File: config.mk
export PLATFORM = ihp-sg13g2
export DESIGN_NAME = spi_slave_rx_flat
export DESIGN_NICKNAME = d
export VERILOG_FILES = /design/src/rtl/spi_pkg.sv /design/src/rtl/spi_slave_rx_if.sv /design/src/rtl/spi_in_sync.sv /design/src/rtl/spi_slave_rx.sv /design/src/flat_wrapper.sv
export SDC_FILE = /design/constraint.sdc
export NUM_CORES = 1
export LEC_CHECK = 0
export ABC_AREA = 1
export BUFFER_PORTS_ARGS = -buffer_cell sg13g2_buf_2
export CAP_MARGIN = 30
export CORE_AREA = 24 24 163 166
export DETAILED_ROUTE_END_ITERATION = 6
export DIE_AREA = 0 0 187 190
export HOLD_SLACK_MARGIN = 0.15
export PLACE_DENSITY = 0.52
export SYNTH_ARGS = -nofsm -noshare
export SYNTH_HDL_FRONTEND = slang
export SYNTH_SLANG_ARGS = --single-unit
export TNS_END_PERCENT = 30
File: constraint.sdc
create_clock -name clk_spi -period 1.9 [get_ports clk_spi]
set_clock_uncertainty 0.2 [all_clocks]
set_input_delay 0.38 -clock clk_spi [delete_from_list [all_inputs] [get_ports clk_spi]]
set_output_delay 0.38 -clock clk_spi [all_outputs]
set_load 0.02 [all_outputs]
File: src/rtl/spi_pkg.sv
// Shared types and constants for the SPI receive link checker.
package spi_pkg;

  localparam int DATA_W_DEF = 8;

  // Amount the sequence checker expects each word to advance by.
  localparam int SEQ_STEP = 1;

  typedef enum logic {
    IDLE  = 1'b0,
    SHIFT = 1'b1
  } state_t;

endpackage

File: src/rtl/spi_slave_rx_if.sv
// Serial input pins plus the receive/status outputs of the link checker.
interface spi_slave_rx_if #(
  parameter int DATA_W = 8,
  parameter int ERR_W  = 16
);
  logic              sclk;
  logic              cs_n;
  logic              mosi;
  logic [DATA_W-1:0] rx_data;
  logic              rx_valid;
  logic              seq_err;
  logic              frame_err;
  logic              locked;
  logic [ERR_W-1:0]  err_count;

  modport master (
    output sclk, cs_n, mosi,
    input  rx_data, rx_valid, seq_err, frame_err, locked, err_count
  );

  modport slave (
    input  sclk, cs_n, mosi,
    output rx_data, rx_valid, seq_err, frame_err, locked, err_count
  );
endinterface

File: src/rtl/spi_in_sync.sv
// Multi-flop synchroniser for one asynchronous input, with rising-edge detect
// taken one flop after the synchronised output.
module spi_in_sync #(
  parameter int STAGES = 2
) (
  input  logic clk_spi,
  input  logic reset,
  input  logic d_i,
  output logic q_o,
  output logic rise_o
);
  logic [STAGES-1:0] chain_q;
  logic              prev_q;

  // Shift the raw input through the chain and keep one delayed copy for edges.
  always_ff @(posedge clk_spi or negedge reset) begin
    if (!reset) begin
      chain_q <= '0;
      prev_q  <= 1'b0;
    end else begin
      chain_q <= {chain_q[STAGES-2:0], d_i};
      prev_q  <= chain_q[STAGES-1];
    end
  end

  assign q_o    = chain_q[STAGES-1];
  assign rise_o = chain_q[STAGES-1] & ~prev_q;
endmodule

File: src/rtl/spi_slave_rx.sv
// SPI receive endpoint and link checker: deserialises words from an
// oversampled sclk/mosi pair and verifies they form an incrementing sequence.
//
//   state | meaning
//   IDLE  | not selected, bit counter held at 0
//   SHIFT | selected, shifting bits on each sclk rising edge
module spi_slave_rx
  import spi_pkg::*;
#(
  parameter int DATA_W      = DATA_W_DEF,
  parameter bit LSB_FIRST   = 1'b1,
  parameter int SYNC_STAGES = 2,
  parameter bit USE_CS      = 1'b1,
  parameter int ERR_W       = 16
) (
  input logic           clk_spi,
  input logic           reset,
  spi_slave_rx_if.slave bus
);
  localparam int               CNT_W    = $clog2(DATA_W + 1);
  localparam logic [CNT_W-1:0] CNT_FULL = CNT_W'(DATA_W);
  localparam logic [ERR_W-1:0] ERR_MAX  = '1;

  logic sclk_s, sclk_rise, cs_n_s, mosi_s;
  logic cs_rise_unused, mosi_rise_unused;
  logic sel;

  state_t            state_q, state_d;
  logic [CNT_W-1:0]  bit_cnt_q, bit_cnt_d;
  logic [DATA_W-1:0] shreg_q, shreg_d, shifted;
  logic [DATA_W-1:0] rx_data_q, rx_data_d;
  logic [DATA_W-1:0] expected_q, expected_d;
  logic              rx_valid_q, seq_err_q, seq_err_d, frame_err_q, frame_err_d;
  logic              locked_q, locked_d;
  logic [ERR_W-1:0]  err_count_q, err_count_d;
  logic              word_done;

  spi_in_sync #(.STAGES(SYNC_STAGES)) u_sync_sclk (
    .clk_spi(clk_spi), .reset(reset), .d_i(bus.sclk), .q_o(sclk_s), .rise_o(sclk_rise)
  );
  spi_in_sync #(.STAGES(SYNC_STAGES)) u_sync_cs (
    .clk_spi(clk_spi), .reset(reset), .d_i(bus.cs_n), .q_o(cs_n_s), .rise_o(cs_rise_unused)
  );
  spi_in_sync #(.STAGES(SYNC_STAGES)) u_sync_mosi (
    .clk_spi(clk_spi), .reset(reset), .d_i(bus.mosi), .q_o(mosi_s), .rise_o(mosi_rise_unused)
  );

  assign sel     = USE_CS ? ~cs_n_s : 1'b1;
  assign shifted = LSB_FIRST ? {mosi_s, shreg_q[DATA_W-1:1]} : {shreg_q[DATA_W-2:0], mosi_s};

  // Deserialiser: next state, bit counter, shift register, word/frame events.
  always_comb begin
    state_d     = state_q;
    bit_cnt_d   = bit_cnt_q;
    shreg_d     = shreg_q;
    word_done   = 1'b0;
    frame_err_d = 1'b0;
    case (state_q)
      IDLE: begin
        bit_cnt_d = '0;
        if (sel) begin
          state_d = SHIFT;
          if (sclk_rise) begin
            shreg_d   = shifted;
            bit_cnt_d = CNT_W'(1);
          end
        end
      end
      SHIFT: begin
        // A completed word is still delivered even if select drops now.
        if (bit_cnt_q == CNT_FULL) begin
          word_done = 1'b1;
          bit_cnt_d = '0;
        end
        if (!sel) begin
          state_d   = IDLE;
          bit_cnt_d = '0;
          if (bit_cnt_q != '0 && bit_cnt_q != CNT_FULL) frame_err_d = 1'b1;
        end else if (sclk_rise) begin
          shreg_d   = shifted;
          bit_cnt_d = (word_done ? CNT_W'(0) : bit_cnt_q) + CNT_W'(1);
        end
      end
      default: state_d = IDLE;
    endcase
  end

  // Sequence checker and saturating error counter.
  always_comb begin
    rx_data_d   = word_done ? shreg_q : rx_data_q;
    seq_err_d   = word_done && locked_q && (shreg_q != expected_q);
    expected_d  = word_done ? shreg_q + DATA_W'(SEQ_STEP) : expected_q;
    locked_d    = locked_q;
    if (frame_err_d)    locked_d = 1'b0;
    else if (word_done) locked_d = 1'b1;
    err_count_d = err_count_q;
    if ((seq_err_d || frame_err_d) && err_count_q != ERR_MAX)
      err_count_d = err_count_q + ERR_W'(1);
  end

  // State and output registers.
  always_ff @(posedge clk_spi or negedge reset) begin
    if (!reset) begin
      state_q     <= IDLE;
      bit_cnt_q   <= '0;
      shreg_q     <= '0;
      rx_data_q   <= '0;
      rx_valid_q  <= 1'b0;
      seq_err_q   <= 1'b0;
      frame_err_q <= 1'b0;
      locked_q    <= 1'b0;
      expected_q  <= '0;
      err_count_q <= '0;
    end else begin
      state_q     <= state_d;
      bit_cnt_q   <= bit_cnt_d;
      shreg_q     <= shreg_d;
      rx_data_q   <= rx_data_d;
      rx_valid_q  <= word_done;
      seq_err_q   <= seq_err_d;
      frame_err_q <= frame_err_d;
      locked_q    <= locked_d;
      expected_q  <= expected_d;
      err_count_q <= err_count_d;
    end
  end

  assign bus.rx_data   = rx_data_q;
  assign bus.rx_valid  = rx_valid_q;
  assign bus.seq_err   = seq_err_q;
  assign bus.frame_err = frame_err_q;
  assign bus.locked    = locked_q;
  assign bus.err_count = err_count_q;
endmodule

File: src/flat_wrapper.sv
// flat-port wrapper written by rule: the top's interface ports become plain ports
module spi_slave_rx_flat import spi_pkg::*;
#(
  parameter int DATA_W      = DATA_W_DEF,
  parameter bit LSB_FIRST   = 1'b1,
  parameter int SYNC_STAGES = 2,
  parameter bit USE_CS      = 1'b1,
  parameter int ERR_W       = 16
)
  (clk_spi, reset, bus_sclk, bus_cs_n, bus_mosi, bus_rx_data, bus_rx_valid, bus_seq_err, bus_frame_err, bus_locked, bus_err_count);
  spi_slave_rx_if #(.DATA_W(DATA_W), .ERR_W(ERR_W)) bus_i ();
  input logic clk_spi;
  input logic reset;
  input wire logic [$bits(bus_i.sclk)-1:0] bus_sclk;
  input wire logic [$bits(bus_i.cs_n)-1:0] bus_cs_n;
  input wire logic [$bits(bus_i.mosi)-1:0] bus_mosi;
  output wire logic [$bits(bus_i.rx_data)-1:0] bus_rx_data;
  output wire logic [$bits(bus_i.rx_valid)-1:0] bus_rx_valid;
  output wire logic [$bits(bus_i.seq_err)-1:0] bus_seq_err;
  output wire logic [$bits(bus_i.frame_err)-1:0] bus_frame_err;
  output wire logic [$bits(bus_i.locked)-1:0] bus_locked;
  output wire logic [$bits(bus_i.err_count)-1:0] bus_err_count;
  assign bus_i.sclk = bus_sclk;
  assign bus_i.cs_n = bus_cs_n;
  assign bus_i.mosi = bus_mosi;
  assign bus_rx_data = bus_i.rx_data;
  assign bus_rx_valid = bus_i.rx_valid;
  assign bus_seq_err = bus_i.seq_err;
  assign bus_frame_err = bus_i.frame_err;
  assign bus_locked = bus_i.locked;
  assign bus_err_count = bus_i.err_count;
  spi_slave_rx #(.DATA_W(DATA_W), .LSB_FIRST(LSB_FIRST), .SYNC_STAGES(SYNC_STAGES), .USE_CS(USE_CS), .ERR_W(ERR_W)) u_core (.clk_spi(clk_spi), .reset(reset), .bus(bus_i));
endmodule
Yosys cells after proc, flatten, opt, wreduce, memory -nomap -nowiden
Index checks and enable logic that the tools add are counted.
- latch bits: 0
- RAM bits: 0
- output and inout port bits: 28
- flip-flop bits (word level): 56
- memory bits (read-only): 0
- word-level logic and storage cells: 52
- input bits: 5
- memories kept: 0
- equality and inequality tests: 5
- $mul: 0
- shifts and indexed selects: 0
- bitwise operators: 4
- muxes and demuxes: 18
- $add $sub $neg: 3
- reductions and logical operators: 8
- order comparisons: 0
- div/mod/pow operators: 0
- operator list (kind ; count):
    $mux 4 ; 5
    $add 16x1->16 const B ; 1
    $mux 8 ; 2
    $ne 16x16->1 const B ; 1
    $mux 1 ; 10
    $add 8x1->8 const B ; 1
    $ne 8x8->1 ; 1
    $pmux 4 s2 ; 1
    $add 4x1->4 const B ; 1
    $eq 4x4->1 const B ; 1
    $logic_and 1x1->1 ; 4
    $ne 4x3->1 const B ; 1
    $ne 4x4->1 const B ; 1
    $reduce_bool 4->1 ; 1
    $not 1->1 ; 3
    $reduce_and 2->1 ; 1
    $reduce_bool 2->1 ; 1
    $and 1x1->1 ; 1
    $logic_or 1x1->1 ; 1

Logic depth before layout (Yosys ltp)
- word-level depth: 8
- gate-level depth with buffers: 16
- depth with buffers taken out: 14

By module
From an unflattened synthesis, not the netlist that was laid out.
- cell total of the unflattened synthesis: 286
- area total of the unflattened synthesis: 4782.7 µm²
- modules (own cells, without submodules) (module ; instances ; cells each ; area each (µm²)):
    spi_slave_rx ; 1 ; 271 ; 4287.4
    spi_in_sync ; 3 ; 5 ; 165.1

Worst setup path before layout
OpenSTA, ideal clock, no wires.
- path kind: reg-to-reg
- start point: register u_core.err_count_q[0] (netlist: u_core.bus.err_count[0])
- end point: register u_core.err_count_q[4] (netlist: u_core.bus.err_count[4])
- period minus slack after synthesis: 1.977 ns
- stages on the path, launching flop included: 12
- library setup time: 0.119 ns
- buffers on the path: 1
- setup slack: -0.077 ns
- arrival time: 1.658 ns
- path through: dfrbpq_1 nand2_2 nor3_2 nand4_1 nor3_2 nand3_1 nor3_2 nand3_1 nand2_2 buf_8 nand2_2 nand2_2
- word-level cells in the longest chain between the ends: 2
- RTL lines (what ; RTL line ; source):
    from (decl) ; spi_slave_rx.sv:35 ; logic [ERR_W-1:0] err_count_q, err_count_d;
    from (signal assigned) ; spi_slave_rx.sv:124 ; err_count_q <= err_count_d;
    parallel branches: the longest is 2 deep, another holds $add 16x1->16 ; -- ;
Several ways; the timed one is not identified.
A chain may end at the register's enable or synchronous reset.

Final worst setup path
- start point: register u_core.err_count_q[0] (netlist: u_core.bus.err_count[0])
- end point: register u_core.err_count_q[14] (netlist: u_core.bus.err_count[14])
Same word-level chain as after synthesis.

==> results.md <==
* Vert. Die Dim at 190 um
* Ports at 33
* First-pass GRT wire length at about 14 mm
* Fmax at roughly 560 MHz
* Ys Warns at 1
* Nets at 400
* Syn avg cell area at 16.8 um2
* CP max FO at 5
* Worst Path Arrival at 1620 ps
* Tapcell count at 0
* Compound-gate portion of the synthesized area at between 6 and 7%
* Mux contribution to synthesized area at 0%
* Largest net degree at the start of global routing at 9
* Slew @ Worst Pin at about 230 ps
* Antenna violations before repair at 0
* Vias/cell at roughly 5.1
* Comb pwr share at 9.8%
* ANT cells at 0
* Clk pin slew, worst setup/hold paths at 30 ps
* Share of power burned in registers at ~65%
* Period utilization at 93.2%
* Root Driver: buf_8
* Area Overhead vs Synth at 32.3%
* Post-synthesis xor/xnor area fraction at 4.93%
* Max-fanout violation count at 0
* CTS tree: done
* Port Buffer Count at 32
* Routed wire per std cell at roughly 21 um
* Die width at around 190 um
* Final Util at 33.0%
* Fill cells at around 1300
* Clk network pwr share at 25.0%
* DR DRC count at 0
* Final Critical Period at 1770 ps
* Startpoint types: flip-flop
* First DRT Iteration DRCs at 65
* Max cap viols at 0
* Overall power at 0.00264 W
* Starting density of the core at 24.9%
* Grt ovf at 0
* Layout cell share with drive strength beyond 1 at slightly below 20%
* DR WL Metal4 at 44 um
* Worst vdd ir at 4.83 mV
* Syn Std Cell Area at roughly 0.0047 mm2
* Final WL at 8.41 mm
* Sw Ratio at 16.8%
* P_sw at 0.000443 W
* CORE AREA at 0.0189 mm2
* Max-slew headroom at 90.8%
* Register bit total from synthesis at between 50 and 60
* Number of global-route vias before repair at 2170
* Site Rows at 36
* Finish-stage setup viols at 0
* Critical Path RT at about 1800 ps
* GRT Total Usage at 3.35%
* CTS sink count at 56
* Mapped Cells at between 200 and 300
* Hold crit path type: reg2reg
* Status: complete, no violations
* Largest family of logic cells by synthesized area: simple AND/OR/NAND/NOR gates
* H-tree level count at 3
* TritonCTS buffer count at 9
* Final Wtd Congestion at 0.466
* Clock buffer depth at 2
* P_int at 0.00220 W
* Leak at 823 nW
* Syn nets at roughly 290
* First drt pass iteration count at 3
* Die ar. at 0.0355 mm2
* Metal3 Wirelength at 3.44 mm
* Wl on Metal2 at 4.92 mm
* Simple-Gate Fraction of Synth Area at 23.1%
* TNS Setup at 0 ps
* Final Hold Viols at 0
* Pwr dens at roughly 420 mW/mm2
* Clk Latency, worst-skew pair at 170 ps
* DR vias at 2037
* Post-synth cell types at 25
* CP Class: reg2reg
* Hpwl dp at roughly 6.1 mm
* Worst Setup End Kind: flip-flop
* Antenna viol nets, final at 0
* Slew Limit Fails at 0
* Register area share after synthesis at 58.3%
## cells by family after synthesis
logic type | after synthesis
buffers and inverters | 50
AO/OA/AOI/OAI | 35
AND/OR/NAND/NOR | 123
XOR/XNOR | 16
flip-flops | 56
## per-stage QoR
| step | instances | setup slack [ps] | hold WS, ps | instance area [um2] |
|---|---|---|---|---|
| finish | 398 | 130 | 144 | 6230 |
| detailed placement | 331 | 41.2 | -15.8 | 5140 |
| CTS | 392 | 6.54 | 150 | 6160 |
| global route | 398 | -26.3 | 170 | 6230 |
| global placement | 331 | 169 | -15.4 | 5140 |
| floorplan | 280 | -19.3 | -16.4 | 4710 |
## final timing paths
kind                                                           endpoint  slack, ps  depth (start not counted)                                 from
worst max-delay path               u_core.bus.err_count[14]$_DFFE_PN0P_        130                         11  u_core.bus.err_count[0]$_DFFE_PN0P_
worst min-delay path                u_core.bus.err_count[7]$_DFFE_PN0P_        140                          2  u_core.bus.err_count[7]$_DFFE_PN0P_
worst max register to register     u_core.bus.err_count[14]$_DFFE_PN0P_        130                         11  u_core.bus.err_count[0]$_DFFE_PN0P_
worst min register to register      u_core.bus.err_count[7]$_DFFE_PN0P_        140                          2  u_core.bus.err_count[7]$_DFFE_PN0P_
max in group asynchronous              u_core.expected_q[1]$_DFFE_PN0P_        840                          3                                reset
min in group asynchronous       u_core.u_sync_mosi.chain_q[1]$_DFF_PN0_        200                          1                                reset
## registers in the layout (all words and copies together) (netlist names)
name	count
u_core.bit_cnt_q	4
u_core.bus.err_count	16
u_core.bus.frame_err	1
u_core.bus.locked	1
u_core.bus.rx_data	8
u_core.bus.rx_valid	1
u_core.bus.seq_err	1
u_core.expected_q	8
u_core.shreg_q	8
u_core.state_q	1
u_core.u_sync_cs.chain_q	2
u_core.u_sync_mosi.chain_q	2
u_core.u_sync_sclk.chain_q	2
u_core.u_sync_sclk.prev_q	1
## power groups by stage
stage	Combinational (W)	Clock [W]	Sequential, W
2_1_floorplan	0.000107	0	0.00175
3_3_place_gp	0.000193	0	0.00174
3_5_place_dp	0.000194	0	0.00174
4_1_cts	0.000265	0.000682	0.00172
5_1_grt	0.000290	0.000719	0.00173
6_report	0.000259	0.000660	0.00172
## area by class of cell
cell class                 count  area, um2  area share [%]
sequential                    56       2750            44.1
multi-input combinational    174       1650            26.5
timing repair buffer         111       1340            21.4
clock buffer                  14        249            3.99
inverter                      43        249            3.99
## routing by layer
metal	global-route usage, %	vias up	share of wire, %
Metal1	-	1173	-
Metal3	5.14	8	41
Metal4	0	0	0.52
Metal5	0	-	0
Metal2	8.62	856	59
## cell usage in the layout (no fill, tap or decap), types with 2 or more instances in the layout
cell           instances
buf_1                 31
dlygate4sd3_1         47
nand3_1               26
nand2_1               33
xor2_1                10
buf_8                 11
buf_2                 35
o21ai_1               22
nand2_2               22
nand2b_1               2
a21oi_1               11
nor2b_1                5
nor2_1                23
nor3_2                 4
inv_1                 41
dfrbpq_2               3
xnor2_1                6
dfrbpq_1              53
nor3_1                 4
## cells in the mapped netlist, drive strengths merged
library cell	count	share of area (%)
nand3	26	5.0
nand4	1	0.23
nand2	55	10
o21ai	22	4.2
nor3	8	2.0
xor2	10	3.1
and3	1	0.27
a22oi	1	0.23
dfrbpq	56	58
inv	43	5.3
nand3b	1	0.27
buf	7	1.6
nand2b	2	0.39
a21oi	11	2.1
nor2	23	3.5
xnor2	6	1.8
nor2b	5	0.96
nor4	1	0.23
a21o	1	0.27
## timing repair
action	in CTS	in global routing
hold buffers	47	0
hold endpoints to repair	47	0
setup buffers	0	6
endpoints found under the setup margin	0	14
gates resized for setup	0	1
## critical path, cell delays in order, from the launching register on
cell and delay, ps:
dfrbpq_2 210, nand2_2 90, nor3_2 100, nand4_1 180
nor3_2 110, nand3_1 120, nor3_2 170, buf_1 120
buf_1 70, nand3_1 130, nand2_1 60, nor2b_1 100
No activity file was read; power rests on OpenSTA's default activity.
